`config.mk`:
```
export PLATFORM = ihp-sg13g2
export DESIGN_NAME = controlador_rega
export DESIGN_NICKNAME = d
export VERILOG_FILES = /design/src/rtl/controlador_rega_pkg.sv /design/src/rtl/controlador_rega_divisor_tick.sv /design/src/rtl/controlador_rega.sv
export SDC_FILE = /design/constraint.sdc
export NUM_CORES = 1
export LEC_CHECK = 0
export BUFFER_PORTS_ARGS = -buffer_cell sg13g2_buf_4
export CORE_UTILIZATION = 50
export CTS_CLUSTER_DIAMETER = 30
export CTS_CLUSTER_SIZE = 4
export DETAILED_ROUTE_END_ITERATION = 8
export MAX_ROUTING_LAYER = Metal4
export PLACE_DENSITY = 0.77
export SYNTH_ARGS = -nofsm -noshare
export SYNTH_HDL_FRONTEND = slang
export SYNTH_HIERARCHICAL = 1
export SYNTH_SLANG_ARGS = --single-unit
export TNS_END_PERCENT = 20
```
`constraint.sdc`:
```
create_clock -name clk -period 4.1 [get_ports clk]
set_clock_uncertainty 0.1 [all_clocks]
set_input_delay 0 -clock clk [delete_from_list [all_inputs] [get_ports clk]]
set_output_delay 0 -clock clk [all_outputs]
set_load 0.03 [all_outputs]
```
`src/rtl/controlador_rega_pkg.sv`:
```
// rtl/controlador_rega_pkg.sv - shared state, moisture and mode encodings for the irrigation sequencer
package controlador_rega_pkg;

   typedef enum logic [2:0] {
      ST_IDLE     = 3'd0,
      ST_PRIME    = 3'd1,
      ST_IRRIGATE = 3'd2,
      ST_COOLDOWN = 3'd3,
      ST_FAULT    = 3'd4
   } estado_t;

   localparam logic [1:0] UMID_SECO    = 2'b00;
   localparam logic [1:0] UMID_BAIXA   = 2'b01;
   localparam logic [1:0] UMID_MEDIA   = 2'b10;
   localparam logic [1:0] UMID_MOLHADO = 2'b11;

   typedef enum logic [1:0] {
      MODO_NENHUM      = 2'b00,
      MODO_GOTEJAMENTO = 2'b01,
      MODO_ASPERSAO    = 2'b10
   } modo_t;

   // A phase programmed with zero ticks still lasts one tick.
   function automatic int ticks_efetivos(input int t);
      return (t < 1) ? 1 : t;
   endfunction

   function automatic int maior(input int a, input int b);
      return (a > b) ? a : b;
   endfunction

endpackage

```
`src/rtl/controlador_rega_divisor_tick.sv`:
```
// rtl/controlador_rega_divisor_tick.sv - prescaler emitting a one-cycle tick every TICK_DIV clocks
module divisor_tick #(
   parameter int TICK_DIV = 50000000
) (
   input  logic clk,
   input  logic reset,
   input  logic clear,
   output logic tick
);

   localparam int CW = (TICK_DIV > 1) ? $clog2(TICK_DIV) : 1;
   localparam logic [CW-1:0] ULTIMO = CW'(TICK_DIV - 1);

   logic [CW-1:0] cnt_q, cnt_d;
   logic          wrap;

   assign wrap = (cnt_q == ULTIMO);
   assign tick = wrap;

   always_comb begin
      cnt_d = cnt_q + 1'b1;
      if (clear || wrap) cnt_d = '0;
   end

   always_ff @(posedge clk) begin
      if (reset) cnt_q <= '0;
      else       cnt_q <= cnt_d;
   end

endmodule

```
`src/rtl/controlador_rega.sv`:
```
// rtl/controlador_rega.sv - irrigation sequencer driving pump, drip/sprinkler valves and display flags
// Optional rain lockout enabled with `define RAIN_LOCKOUT_EN.
module controlador_rega
   import controlador_rega_pkg::*;
#(
   parameter int TICK_DIV    = 50000000,
   parameter int PRIME_TICKS = 3,
   parameter int DRIP_TICKS  = 20,
   parameter int SPRAY_TICKS = 10,
   parameter int COOL_TICKS  = 2
) (
   input  logic       clk,
   input  logic       reset,
   input  logic       inicio,
   input  logic       parar,
   input  logic [1:0] umidade,
   input  logic       nivelBaixo,
   input  logic       chuva,
   output logic       bomba,
   output logic       valvulaGotejamento,
   output logic       valvulaAspersao,
   output logic       gotejamento,
   output logic       aspersao,
   output logic       alarme,
   output logic       ocupado,
   output logic [2:0] estado
);

   localparam int PRIME_N = ticks_efetivos(PRIME_TICKS);
   localparam int DRIP_N  = ticks_efetivos(DRIP_TICKS);
   localparam int SPRAY_N = ticks_efetivos(SPRAY_TICKS);
   localparam int COOL_N  = ticks_efetivos(COOL_TICKS);
   localparam int MAX_N   = maior(maior(PRIME_N, DRIP_N), maior(SPRAY_N, COOL_N));
   localparam int TCW     = (MAX_N > 1) ? $clog2(MAX_N) : 1;

   localparam logic [TCW-1:0] PRIME_FIM = TCW'(PRIME_N - 1);
   localparam logic [TCW-1:0] DRIP_FIM  = TCW'(DRIP_N - 1);
   localparam logic [TCW-1:0] SPRAY_FIM = TCW'(SPRAY_N - 1);
   localparam logic [TCW-1:0] COOL_FIM  = TCW'(COOL_N - 1);

   estado_t        estado_q, estado_d;
   modo_t          modo_q, modo_d;
   logic [TCW-1:0] conta_q, conta_d;
   logic [TCW-1:0] limite;
   logic           tick, limpa, fim_fase, chuva_bloqueio;

   logic bomba_q, bomba_d, vgot_q, vgot_d, vasp_q, vasp_d;
   logic got_q, got_d, asp_q, asp_d, alarme_q, alarme_d, ocupado_q, ocupado_d;

`ifdef RAIN_LOCKOUT_EN
   assign chuva_bloqueio = chuva;
`else
   logic unused_chuva;
   assign unused_chuva   = chuva;
   assign chuva_bloqueio = 1'b0;
`endif

   divisor_tick #(.TICK_DIV(TICK_DIV)) u_divisor (
      .clk   (clk),
      .reset (reset),
      .clear (limpa),
      .tick  (tick)
   );

   always_comb begin
      limite = COOL_FIM;
      case (estado_q)
         ST_PRIME:    limite = PRIME_FIM;
         ST_IRRIGATE: limite = (modo_q == MODO_ASPERSAO) ? SPRAY_FIM : DRIP_FIM;
         default:     limite = COOL_FIM;
      endcase
   end

   assign fim_fase = tick && (conta_q == limite);

   // Next-state decision; abort order is nivelBaixo, then parar, then rain, then timer/moisture.
   always_comb begin
      estado_d = estado_q;
      modo_d   = modo_q;
      case (estado_q)
         ST_IDLE: begin
            if (inicio && !parar && (umidade != UMID_MOLHADO) && !chuva_bloqueio) begin
               modo_d   = (umidade == UMID_SECO) ? MODO_ASPERSAO : MODO_GOTEJAMENTO;
               estado_d = nivelBaixo ? ST_FAULT : ST_PRIME;
            end
         end
         ST_PRIME: begin
            if (nivelBaixo)                  estado_d = ST_FAULT;
            else if (parar || chuva_bloqueio) estado_d = ST_COOLDOWN;
            else if (fim_fase)               estado_d = ST_IRRIGATE;
         end
         ST_IRRIGATE: begin
            if (nivelBaixo)                                  estado_d = ST_FAULT;
            else if (parar || chuva_bloqueio)                estado_d = ST_COOLDOWN;
            else if (fim_fase || (umidade == UMID_MOLHADO))  estado_d = ST_COOLDOWN;
         end
         ST_COOLDOWN: begin
            if (nivelBaixo) estado_d = ST_FAULT;
            else if (fim_fase) begin
               estado_d = ST_IDLE;
               modo_d   = MODO_NENHUM;
            end
         end
         ST_FAULT: begin
            if (parar && !nivelBaixo) begin
               estado_d = ST_IDLE;
               modo_d   = MODO_NENHUM;
            end
         end
         default: begin
            estado_d = ST_IDLE;
            modo_d   = MODO_NENHUM;
         end
      endcase

      // Every state entry restarts both the prescaler and the tick count.
      limpa   = (estado_d != estado_q);
      conta_d = conta_q;
      if (limpa)     conta_d = '0;
      else if (tick) conta_d = conta_q + 1'b1;
   end

   always_comb begin
      ocupado_d = (estado_d == ST_PRIME) || (estado_d == ST_IRRIGATE) || (estado_d == ST_COOLDOWN);
      bomba_d   = (estado_d == ST_PRIME) || (estado_d == ST_IRRIGATE);
      vgot_d    = ((estado_d == ST_IRRIGATE) || (estado_d == ST_COOLDOWN)) && (modo_d == MODO_GOTEJAMENTO);
      vasp_d    = ((estado_d == ST_IRRIGATE) || (estado_d == ST_COOLDOWN)) && (modo_d == MODO_ASPERSAO);
      got_d     = ocupado_d && (modo_d == MODO_GOTEJAMENTO);
      asp_d     = ocupado_d && (modo_d == MODO_ASPERSAO);
      alarme_d  = (estado_d == ST_FAULT);
   end

   always_ff @(posedge clk) begin
      if (reset) begin
         estado_q  <= ST_IDLE;
         modo_q    <= MODO_NENHUM;
         conta_q   <= '0;
         bomba_q   <= 1'b0;
         vgot_q    <= 1'b0;
         vasp_q    <= 1'b0;
         got_q     <= 1'b0;
         asp_q     <= 1'b0;
         alarme_q  <= 1'b0;
         ocupado_q <= 1'b0;
      end else begin
         estado_q  <= estado_d;
         modo_q    <= modo_d;
         conta_q   <= conta_d;
         bomba_q   <= bomba_d;
         vgot_q    <= vgot_d;
         vasp_q    <= vasp_d;
         got_q     <= got_d;
         asp_q     <= asp_d;
         alarme_q  <= alarme_d;
         ocupado_q <= ocupado_d;
      end
   end

   assign bomba              = bomba_q;
   assign valvulaGotejamento = vgot_q;
   assign valvulaAspersao    = vasp_q;
   assign gotejamento        = got_q;
   assign aspersao           = asp_q;
   assign alarme             = alarme_q;
   assign ocupado            = ocupado_q;
   assign estado             = estado_q;

endmodule

```
=== Word-level counts from Yosys, hierarchy flattened ===
Index checks and enable logic that the tools add are counted.

* Logic and storage cells: 69
* Input bits: 8
* Bits in registers: 43
* Output and inout port bits: 10

* Multiplexer cells: 20
* Add/subtract/negate cells: 2
* Eq/ne operators: 16
* Reductions and logical operators: 20

{| class="wikitable"
|+ Operators with widths
! operator !! count
|-
| 3-bit two-way mux || 11
|-
| 26-bit by 1-bit adder with 26-bit output, second input constant || 1
|-
| 26-bit == test, second input constant || 1
|-
| 3-bit case mux with 5 select lines || 1
|-
| 3-bit by 2-bit == test with 1-bit output, second input constant || 4
|-
| 2-bit two-way mux || 5
|-
| 5-bit case mux with 2 select lines || 1
|-
| 1-bit logical AND || 8
|-
| 2-bit case mux with 4 select lines || 1
|-
| 2-bit == test, second input constant || 3
|-
| 3-bit by 1-bit == test with 1-bit output, second input constant || 2
|-
| 3-bit == test, second input constant || 2
|-
| 2-bit OR reduction || 3
|-
| 5-bit by 1-bit adder with 5-bit output, second input constant || 1
|-
| 5-bit == test || 1
|-
| 1-bit logical OR || 5
|-
| 5-bit two-way mux || 1
|-
| 3-bit zero test || 1
|-
| 3-bit != test || 1
|-
| 2-bit by 1-bit == test with 1-bit output, second input constant || 1
|-
| 1-bit zero test || 2
|-
| 2-bit zero test || 1
|-
| 2-bit != test, second input constant || 1
|}

=== Longest topological paths before layout ===
Gate-level depths: netlist (run 1).

* Depth in word-level cells: 14
* Gate-level depth with buffers: 15
* Mapped depth without buffers: 13

=== By module ===
The synthesis (run 1) kept the hierarchy.

{| class="wikitable"
|+ Modules (own cells, without submodules)
! module !! cells an instance !! times used !! area an instance (um^2) !! sequential area each (um^2)
|-
| divisor_tick || 136 || 1 || 2407.7 || 1273.7
|-
| controlador_rega || 135 || 1 || 1926.9 || 783.8
|}

=== Worst setup path after synthesis (run 1) ===
No wires, ideal clock.

* Path kind: register -> register
* From: register u_divisor.cnt_q[1]
* To: register u_divisor.cnt_q[12]
* Buffers on the path: 2
* Required time: 3.879 ns
* Path slack: 2.000 ns
* Library setup time: 0.121 ns
* Period minus slack after synthesis: 2.100 ns
* Stages on the path, launching flop included: 16
* Arrival: 1.879 ns
* Cell sequence: dfrbpq_1 > nand4_1 > nor2_1 > nand2_1 > nor2_1 > nor2b_1 > nand4_1 > o21ai_1 > nand4_1 > or2_1 > nand2_1 > nor2_1 > o21ai_1 > buf_2 > buf_2 > nor2_1

* Cells in the longest elaborated chain, start to end: 10
* Elaborated cells on any way between the ends: 16
* Classes of those cells: add/sub (1); eq/ne (2); mux (9); reduce/logical (4)

{| class="wikitable"
|+ Ends and longest elaborated chain
! element !! RTL line !! source
|-
| from (decl) || controlador_rega_divisor_tick.sv:14 || <nowiki>logic [CW-1:0] cnt_q, cnt_d;</nowiki>
|-
| from (signal assigned) || controlador_rega_divisor_tick.sv:27 || <nowiki>else cnt_q <= cnt_d;</nowiki>
|-
| 26-bit == test (*) || controlador_rega_divisor_tick.sv:17 || <nowiki>assign wrap = (cnt_q == ULTIMO);</nowiki>
|-
| via tick || controlador_rega.sv:45 || <nowiki>logic tick, limpa, fim_fase, chuva_bloqueio;</nowiki>
|-
| 1-bit logical AND (*) || controlador_rega.sv:74 || <nowiki>assign fim_fase = tick && (conta_q == limite);</nowiki>
|-
| 1-bit logical OR || controlador_rega.sv:95 || <nowiki>else if (fim_fase || (umidade == UMID_MOLHADO)) estado_d = ST_COOLDOWN;</nowiki>
|-
| 3-bit two-way mux || controlador_rega.sv:95 ||
|-
| 3-bit two-way mux || controlador_rega.sv:94 || <nowiki>else if (parar || chuva_bloqueio) estado_d = ST_COOLDOWN;</nowiki>
|-
| 3-bit two-way mux || controlador_rega.sv:93 || <nowiki>if (nivelBaixo) estado_d = ST_FAULT;</nowiki>
|-
| 3-bit case mux with 5 select lines (*) || controlador_rega.sv:80 || <nowiki>case (estado_q)</nowiki>
|-
| 3-bit != test (*) || controlador_rega.sv:117 || <nowiki>limpa = (estado_d != estado_q);</nowiki>
|-
| via limpa || controlador_rega.sv:45 ||
|-
| 1-bit logical OR (*) || controlador_rega_divisor_tick.sv:22 || <nowiki>if (clear || wrap) cnt_d = '0;</nowiki>
|-
| 2-bit OR reduction (no source line) (*) || n/a ||
|}

Mark *: on every way through the listed nets, which the timed path passes. The rest lies on a longest branch.
A chain may end at the register's enable or synchronous reset.

=== Worst setup path after layout (run 1) ===
* From: register u_divisor.cnt_q[0]
* To: register u_divisor.cnt_q[20]

Same word-level chain as after synthesis.

==> qor_table.md, run 1 <==
| Metric | This run |
|---|---|
| Total count of max-transition violations in the final report | 0 |
| Most repeated library cell on the critical path | sg13g2_nor2_1 |
| H-tree levels | 3 |
| Global Route Usage Sum | 8.52% |
| Final Instance Count excl. Fillers | 343 |
| Crit start category | register |
| Worst setup path start | u_divisor/cnt_q[0] |
| Vias | 1888 |
| Via density per instance | 5.50 |
| Maximum fanout along the worst path | 8 |
| Effective utilization at floorplan | 51.6% |
| Outcome | complete, no violations |
| Setup repair after global routing missed its margin | false |
| Critical setup path kind | reg2reg |
| Family with the most delay on the worst path | simple AND/OR/NAND/NOR gates |
| Initial antenna violation count | 0 |
| Endpoint of the most critical register-to-register path | u_divisor/cnt_q[20] |
| Number of library cell types mapped by synthesis | 33 |
| Initial DRC count | 144 |
| CTS tree | done |
| Clk pin slew, worst setup/hold paths | 0.05 ns |
| Actual transition at the worst max-transition pin | 0.355 ns |
| Later-pin clock latency in the skew report | 0.23 ns |
| PortBufs | 16 |
| Final global-route overflow total | 0 |
| Dpl hpwl | 5030 um |
| Final weighted congestion in routability-driven placement | 0.622 |
| Xor and xnor fraction of the mapped netlist area | 9.71% |
| Area growth from synthesis to layout | 14.5% |
| Launching point of the worst reg2reg path | u_divisor/cnt_q[0] |
| Post-CTS repair timing setup buffer count | 0 |
| Number of cell rows | 24 |
| Inserted tap cell count | 0 |
| CTS Hold Bufs | 2 |
| Total of flip-flops plus latches after synthesis | 42 |
| Count of pins on the block boundary | 18 |
| Pin count of the biggest net entering global routing | 9 |
| Post-CTS sizing | 0 |
| TritonRoute pass-1 iters | 4 |
| Post-DRT Antenna Nets | 0 |
| Fraction of the mapped netlist area in compound gates | 5.98% |
| Sequential area share after synthesis | 47.5% |
| Final Hold Violating Endpoints | 0 |
| Commonest non-fill, non-tap cells in the layout | sg13g2_nor2_1 (51), sg13g2_dfrbpq_1 (42), sg13g2_tiehi (42) |
| Maximum achievable frequency | 407 MHz |
| Cell type with the highest aggregate area in the netlist | sg13g2_dfrbpq_1 |
| Crit. path cell count | 14 |
| Required time at the worst-slack endpoint | 4.11 ns |
| Data arrival time of the critical path | 2.46 ns |
| Number of placed instances, taps included | 326 |
| Worst reg-to-reg path cell count | 14 |
| Number of buffer and inverter stages on the critical path | 1 |
| Ant. Diodes | 0 |
| Relative slew slack | 85.9% |
| Area contributors post-synth | sg13g2_dfrbpq_1 (47%), sg13g2_nor2_1 (8.5%), sg13g2_xor2_1 (6.7%) |
| Final setup violation count | 0 |
| Synthesized area | 4330 um^2 |
| Critical path endpoint category | register |
| Routed wire length | 6500 um |
| Worst-case vdd ir drop | 0.615 mV |
| Synthesized area per cell | 16.0 um^2 |
| Critical-path top delay cell | sg13g2_nand4_1 |
| Net count, final | 347 |
| Max-cap violation count | 0 |
| Root cell of the clock tree | sg13g2_buf_4 |
| Number of max-fanout violations in the final report | 0 |
| Die H | 128 um |
| Accumulated negative setup slack | 0 ns |
| Shortest period the worst path allows | 2.46 ns |
| Vias in the first global route | 1934 |
| Fraction of synthesized area in multiplexers | 0.837% |
| Routed wirelength normalized by instance count | 19.0 um |
| Die outline area | 16400 um^2 |
| Critical path capture point | u_divisor/cnt_q[20] |
| Combinational family with the most area after synthesis | simple AND/OR/NAND/NOR gates |
| Synthesized instance count | 271 |
| Chain of cells forming the critical path | nand4_1 -> nor2_1 -> nand2_1 -> nor2_1 -> nor2b_1 -> nand2_1 -> o21ai_1 -> nand4_1 -> or2_1 -> nand2_1 -> nor2_1 -> o21ai_1 -> buf_1 -> nor2_1 |
| Reg-to-reg setup timing slack | 1.64 ns |
| Post-synth top area share | 47.5% |
| Total number of yosys warnings | 4 |
| Wire length of the first global-routing pass | 11100 um |
| Final clock period utilization by the worst path | 59.9% |
| Die Width | 128 um |
| Fillers | 461 |
| Hold path startpoint | nivelBaixo |
| Largest stage delay, worst path | 0.33 ns |
| Clk sinks | 42 |
| Core Box Area | 8400 um^2 |
| Clock Tree Buf Depth | 2 |
| TritonCTS buffer count | 9 |
| DRC viols | 0 |
| Simple-gate share of the synthesized area | 30.8% |
| Fraction of final layout cells sized beyond drive strength 1 | 8.45% |
| Leakage dissipation | 0.233 uW |
| Hold Crit Class | in2reg |
| Pwr/cell area | 158 nW/um^2 |
| Commonest non-fill, non-tap cell in the layout | sg13g2_nor2_1 |
==> synth_stat cells <==
library cell,n
sg13g2_nor4_2,1
sg13g2_inv_1,9
sg13g2_nor4_1,6
sg13g2_and2_1,8
sg13g2_a21oi_1,7
sg13g2_nand4_1,15
sg13g2_buf_1,4
sg13g2_nand2_1,17
sg13g2_buf_2,3
sg13g2_and4_1,1
sg13g2_a21o_1,3
sg13g2_mux2_1,2
sg13g2_tiehi,2
sg13g2_o21ai_1,13
sg13g2_nand3b_1,3
sg13g2_or3_1,3
sg13g2_and3_1,2
sg13g2_buf_8,2
sg13g2_a22oi_1,1
sg13g2_buf_16,1
sg13g2_dfrbpq_1,42
sg13g2_nor2b_1,7
sg13g2_nor2_1,51
sg13g2_a221oi_1,2
sg13g2_or2_1,6
sg13g2_buf_4,1
sg13g2_nand2b_1,8
sg13g2_nand3_1,14
sg13g2_xnor2_1,9
sg13g2_nor3_1,4
sg13g2_nor2_2,3
sg13g2_xor2_1,20
sg13g2_or4_1,1
==> where the power goes <==
part / internal (uW) / switching, uW
logic: 16.7 / 25.9
clock network: 85.0 / 94.0
registers: 559 / 3.37
total: 661 / 123
==> state kept, by name, summed over array words and instances (netlist names) <==
signal,flops
conta_q,5
ocupado,1
valvulaGotejamento,1
bomba,1
aspersao,1
valvulaAspersao,1
estado,3
modo_q,2
gotejamento,1
u_divisor/cnt_q,26
==> through the flow <==
| stage | power (uW) | utilization, % | instance area (um^2) | worst slack [ns] | hold slack [ns] |
|---|---|---|---|---|---|
| 5_1_grt | 817 | 59.0 | 4960 | 1.31 | 0.0328 |
| 4_1_cts | 795 | 59.0 | 4960 | 1.64 | 0.0166 |
| 6_report | 784 | 59.0 | 4960 | 1.64 | 0.0295 |
| 3_5_place_dp | 610 | 56.7 | 4770 | 1.66 | 0.141 |
| 2_1_floorplan | 598 | - | 4620 | 2.00 | -0.0473 |
| 3_3_place_gp | 609 | 56.7 | 4770 | 1.68 | 0.140 |
==> final cells by class <==
| cell class | instances | area (um^2) | share of cell area, % |
|---|---|---|---|
| inverters | 9 | 49.0 | 0.987 |
| repair buffers | 28 | 337 | 6.80 |
| flip-flops and latches | 42 | 2060 | 41.5 |
| clock inverters | 6 | 32.7 | 0.658 |
| tie cells | 42 | 305 | 6.14 |
| multi-input cells | 207 | 2050 | 41.3 |
| clock buffers | 9 | 131 | 2.63 |
==> cells by family after synthesis <==
logic type / Yosys count
other cells: 2
mux: 2
buf+inv: 20
xor+xnor: 29
compound gates: 26
flops: 42
simple gates: 150
==> tightest hold or removal path, cell delays in order <==
cell and delay (ns):
sg13g2_buf_4 0.06, sg13g2_buf_1 0.13, sg13g2_a21oi_1 0.09, sg13g2_nor4_1 0.04
==> how the worst min path moves through the flow <==
| stage | end | slack [ns] | cells past startpoint |
|---|---|---|---|
| 2_1_floorplan | bomba | -0.05 | 1 |
| 3_3_place_gp | ocupado | 0.14 | 1 |
| 3_5_place_dp | aspersao | 0.14 | 1 |
| 4_1_cts | estado[2] | 0.02 | 4 |
| 5_1_grt | estado[2] | 0.03 | 4 |
| 6_report | estado[2] | 0.03 | 4 |
==> metal layers <==
metal / up-vias / routed length [um] / GRT usage (%)
Metal5: - / 0 / -
Metal4: 0 / 310 / 0.292
Metal3: 59 / 2470 / 8.58
Metal2: 787 / 3720 / 16.7
Metal1: 1042 / - / -
Note: power is estimated with default switching activity, not from simulation.
==> inputs of run 2 (changes only) <==
ABC_AREA = 1   (was not set)
clock period = 2.5 ns   (was 4.1 ns; I/O delays follow)
==> run 2 against run 1 <==
Worst setup slack got worse by 1.3 ns. Final cell count rose by 7.3%. Count of clock-buffer cells in the layout did not move. Utilization rose by 3.1 points. Worst hold slack improved by 0.025 ns. First-iteration DRC count fell by 52%. Sequential cell count did not move. Combinational power rose by 100%. Wire length fell by 8.3%. Sequential power rose by 64%. Clock power rose by 66%. Register-to-register slack got worse by 1.3 ns.
==> qor_table.md, run 2 <==
| Metric | This run | Change |
|---|---|---|
| Detail Route Metal3 WL | 2490 um | +0.77% |
| Post-DRT Antenna Nets | 0 | unchanged |
| Fraction of synthesized area in multiplexers | 0% | -0.84 points |
| Simple-gate share of the synthesized area | 38.6% | +7.9 points |
| Combinational family with the most area after synthesis | simple AND/OR/NAND/NOR gates |  |
| Via density per instance | 5.14 | -6.6% |
| TritonRoute pass-1 iters | 4 | unchanged |
| Launching point of the worst reg2reg path | u_divisor/cnt_q[0] |  |
| TritonCTS buffer count | 9 | unchanged |
| CTS Hold Bufs | 2 | unchanged |
| Vias in the first global route | 1952 | +0.93% |
| Actual transition at the worst max-transition pin | 0.326 ns | -0.0285 ns |
| Pin count of the biggest net entering global routing | 9 | unchanged |
| Final setup violation count | 0 | unchanged |
| Maximum achievable frequency | 454 MHz | +12% |
| Ant. Diodes | 0 | unchanged |
| Initial DRC count | 69 | -52% |
| Crit start category | register |  |
| Clk pin slew, worst setup/hold paths | 0.04 ns | about the same |
| Critical path endpoint category | register |  |
| Later-pin clock latency in the skew report | 0.23 ns | about the same |
| Reg-to-reg setup timing slack | 0.30 ns | -1.35 ns |
| Count leader, synth | sg13g2_nor2_1 |  |
| Xor and xnor fraction of the mapped netlist area | 2.43% | -7.3 points |
| Post-CTS sizing | 0 | unchanged |
| Root cell of the clock tree | sg13g2_buf_4 |  |
| Number of max-fanout violations in the final report | 0 | unchanged |
| Leakage dissipation | 0.205 uW | -12% |
| Total number of yosys warnings | 4 | unchanged |
| Synthesized area | 4180 um^2 | -3.5% |
| Die Width | 126 um | -1.3% |
| Effective utilization at floorplan | 52.8% | +1.2 points |
| Area growth from synthesis to layout | 17.8% |  |
| Endpoint of the most critical register-to-register path | u_divisor/cnt_q[15] |  |
| CTS tree | done |  |
| Synthesized instance count | 291 | +7.4% |
| Commonest non-fill, non-tap cells in the layout | sg13g2_inv_1 (45), sg13g2_nor2_1 (44), sg13g2_dfrbpq_1 (42), sg13g2_tiehi (42), sg13g2_nand2_1 (40) |  |
| Relative slew slack | 87.0% | +1.1 points |
| Global Route Usage Sum | 7.90% | -0.62 points |
| Final global-route overflow total | 0 | unchanged |
| Hold Crit Class | in2reg |  |
| Post-synth top area share | 49.2% | +1.7 points |
| Fraction of the mapped netlist area in compound gates | 3.04% | -2.9 points |
| Total of flip-flops plus latches after synthesis | 42 | unchanged |
| Total count of max-transition violations in the final report | 0 | unchanged |
| DRC viols | 0 | unchanged |
| Required time at the worst-slack endpoint | 2.51 ns | -1.60 ns |
| Final clock period utilization by the worst path | 88.1% | +28 points |
| Final weighted congestion in routability-driven placement | 0.533 | -14% |
| Shortest period the worst path allows | 2.20 ns | -0.254 ns |
| Die H | 126 um | -1.3% |
| Critical setup path kind | reg2reg |  |
| Clock Tree Buf Depth | 2 | unchanged |
| Post-CTS repair timing setup buffer count | 0 | unchanged |
| Worst reg-to-reg path cell count | 19 | +5 |
| Wire length on Metal2 | 3390 um | -8.7% |
| Outcome | complete, no violations |  |
| Core Box Area | 7930 um^2 | -5.7% |
| Top FF cell, synth | sg13g2_dfrbpq_1 |  |
| Number of cell rows | 23 | -4.2% |
| Net count, final | 372 | +7.2% |
| Fraction of final layout cells sized beyond drive strength 1 | 19.0% | +11 points |
| Wire length of the first global-routing pass | 10300 um | -7.8% |
| Count of pins on the block boundary | 18 | unchanged |
| Setup repair after global routing missed its margin | false |  |
| Hold worst-path end | modo_q[1] |  |
| Wire length on Metal4 | 74 um | -76% |
| Accumulated negative setup slack | 0 ns | unchanged |
| Synthesized area per cell | 14.4 um^2 | -10% |
| Hold path startpoint | umidade[0] |  |
| Sequential area share after synthesis | 49.2% | +1.7 points |
| Area contributors post-synth | sg13g2_dfrbpq_1 (49%), sg13g2_nor2_1 (7.6%), sg13g2_nand2_1 (6.9%) |  |
| Dpl hpwl | 4710 um | -6.4% |
| Initial antenna violation count | 0 | unchanged |
| Hold depth | 6 | +2 |
| Worst-case vdd ir drop | 2.92 mV | +380% |
| H-tree levels | 3 | unchanged |
| Max-cap violation count | 0 | unchanged |
| Clk sinks | 42 | unchanged |
| PortBufs | 16 | unchanged |
| Cell type with the highest aggregate area in the netlist | sg13g2_dfrbpq_1 |  |
| Vias | 1891 | +0.16% |
| Top post-synthesis cells by count | sg13g2_nor2_1 (44), sg13g2_dfrbpq_1 (42), sg13g2_nand2_1 (40) |  |
| Design Power | 1310 uW | +67% |
| Number of library cell types mapped by synthesis | 24 | -27% |
| Pwr/cell area | 265 nW/um^2 | +68% |
| Maximum fanout along the worst path | 6 | -2 |
| Routed wire length | 5960 um | -8.3% |
| Most flops, register | u_divisor/cnt_q |  |
| Commonest non-fill, non-tap cell in the layout | sg13g2_inv_1 |  |
| Final Hold Violating Endpoints | 0 | unchanged |
| Data arrival time of the critical path | 2.21 ns | -0.25 ns |
| Inserted tap cell count | 0 | unchanged |
| Number of flip-flops in the largest register | 26 | unchanged |
| Die outline area | 16000 um^2 | -2.5% |
| Routed wirelength normalized by instance count | 16.2 um | -15% |
==> run 2: changes by cell type after synthesis, sizes merged, moves of 4 or more <==
cell / before / now
nand2: 17 / 59
o21ai: 13 / 3
nand4: 15 / 5
inv: 9 / 43
nor2b: 7 / 11
xor2: 20 / 1
or2: 6 / 0
and2: 8 / 0
a21oi: 7 / 11
nor3: 4 / 26
buf: 11 / 3
==> run 2: power by group <==
part           switching (uW)  internal, uW  total (uW)
clock network             157           139         297
logic                    52.5          32.8        85.3
registers                5.69           920         925
total                     216          1090        1310
==> run 2: layout make-up <==
class                           count  area (um^2)
Clock inverter                      6         32.7
Inverter                           43          241
Timing Repair Buffer               25          318
Fill cell                         436         3000
Clock buffer                        9          131
Multi-Input combinational cell    201         1850
Tie cell                           42          305
Sequential cell                    42         2060
==> run 2: through the flow <==
| stage | utilization (%) | instances | setup slack [ns] | area, um^2 | hold WS, ns |
|---|---|---|---|---|---|
| floorplan | - | 331 | 0.397 | 4470 | -0.0473 |
| global placement | 59.7 | 351 | 0.340 | 4730 | 0.0593 |
| detailed placement | 59.7 | 351 | 0.266 | 4730 | 0.0560 |
| CTS | 62.2 | 368 | 0.242 | 4930 | 0.0388 |
| global route | 62.2 | 368 | 0.0159 | 4930 | 0.0677 |
| finish | 62.2 | 368 | 0.299 | 4930 | 0.0544 |
==> run 2: kinds of logic (layout without fill, tap and decap cells) <==
kind of cell	after synthesis	in the layout
xor+xnor	7	7
flops	42	42
other cells	2	42
buf+inv	46	83
compound gates	14	14
simple gates	180	180
==> run 2: worst max path at each step <==
stage,slack [ns],from,depth (start not counted),endpoint
after global routing,0.02,u_divisor/cnt_q[0],19,u_divisor/cnt_q[15]
final,0.30,u_divisor/cnt_q[0],19,u_divisor/cnt_q[15]
after floorplan,0.40,u_divisor/cnt_q[0],19,u_divisor/cnt_q[18]
after global placement,0.34,u_divisor/cnt_q[0],19,u_divisor/cnt_q[13]
after CTS,0.24,u_divisor/cnt_q[0],19,u_divisor/cnt_q[15]
after detailed placement,0.27,u_divisor/cnt_q[0],19,u_divisor/cnt_q[15]
==> run 2: worst max-delay path, cell delays in order, from the launching register on <==
cell and delay [ns]:
sg13g2_dfrbpq_1 0.21, sg13g2_nand2_2 0.06, sg13g2_nor2b_2 0.09, sg13g2_nand3_1 0.11
sg13g2_nor2_1 0.10, sg13g2_inv_1 0.07, sg13g2_nor4_1 0.25, sg13g2_nand2_1 0.11
sg13g2_nor2_2 0.07, sg13g2_nand2_2 0.05, sg13g2_nor2b_2 0.06, sg13g2_nand2_2 0.09
sg13g2_nand3_1 0.08, sg13g2_nand3_1 0.12, sg13g2_nand2_1 0.07, sg13g2_nor2_1 0.04
sg13g2_nor2b_1 0.08, sg13g2_inv_1 0.10, sg13g2_buf_1 0.16, sg13g2_nor3_1 0.07
==> run 2: metal layers <==
metal	share of wire [%]	vias up	GRT usage [%]
Metal5	0	-	-
Metal4	1.2	0	0
Metal3	42	15	8.33
Metal2	57	817	15.2
Metal1	-	1059	-
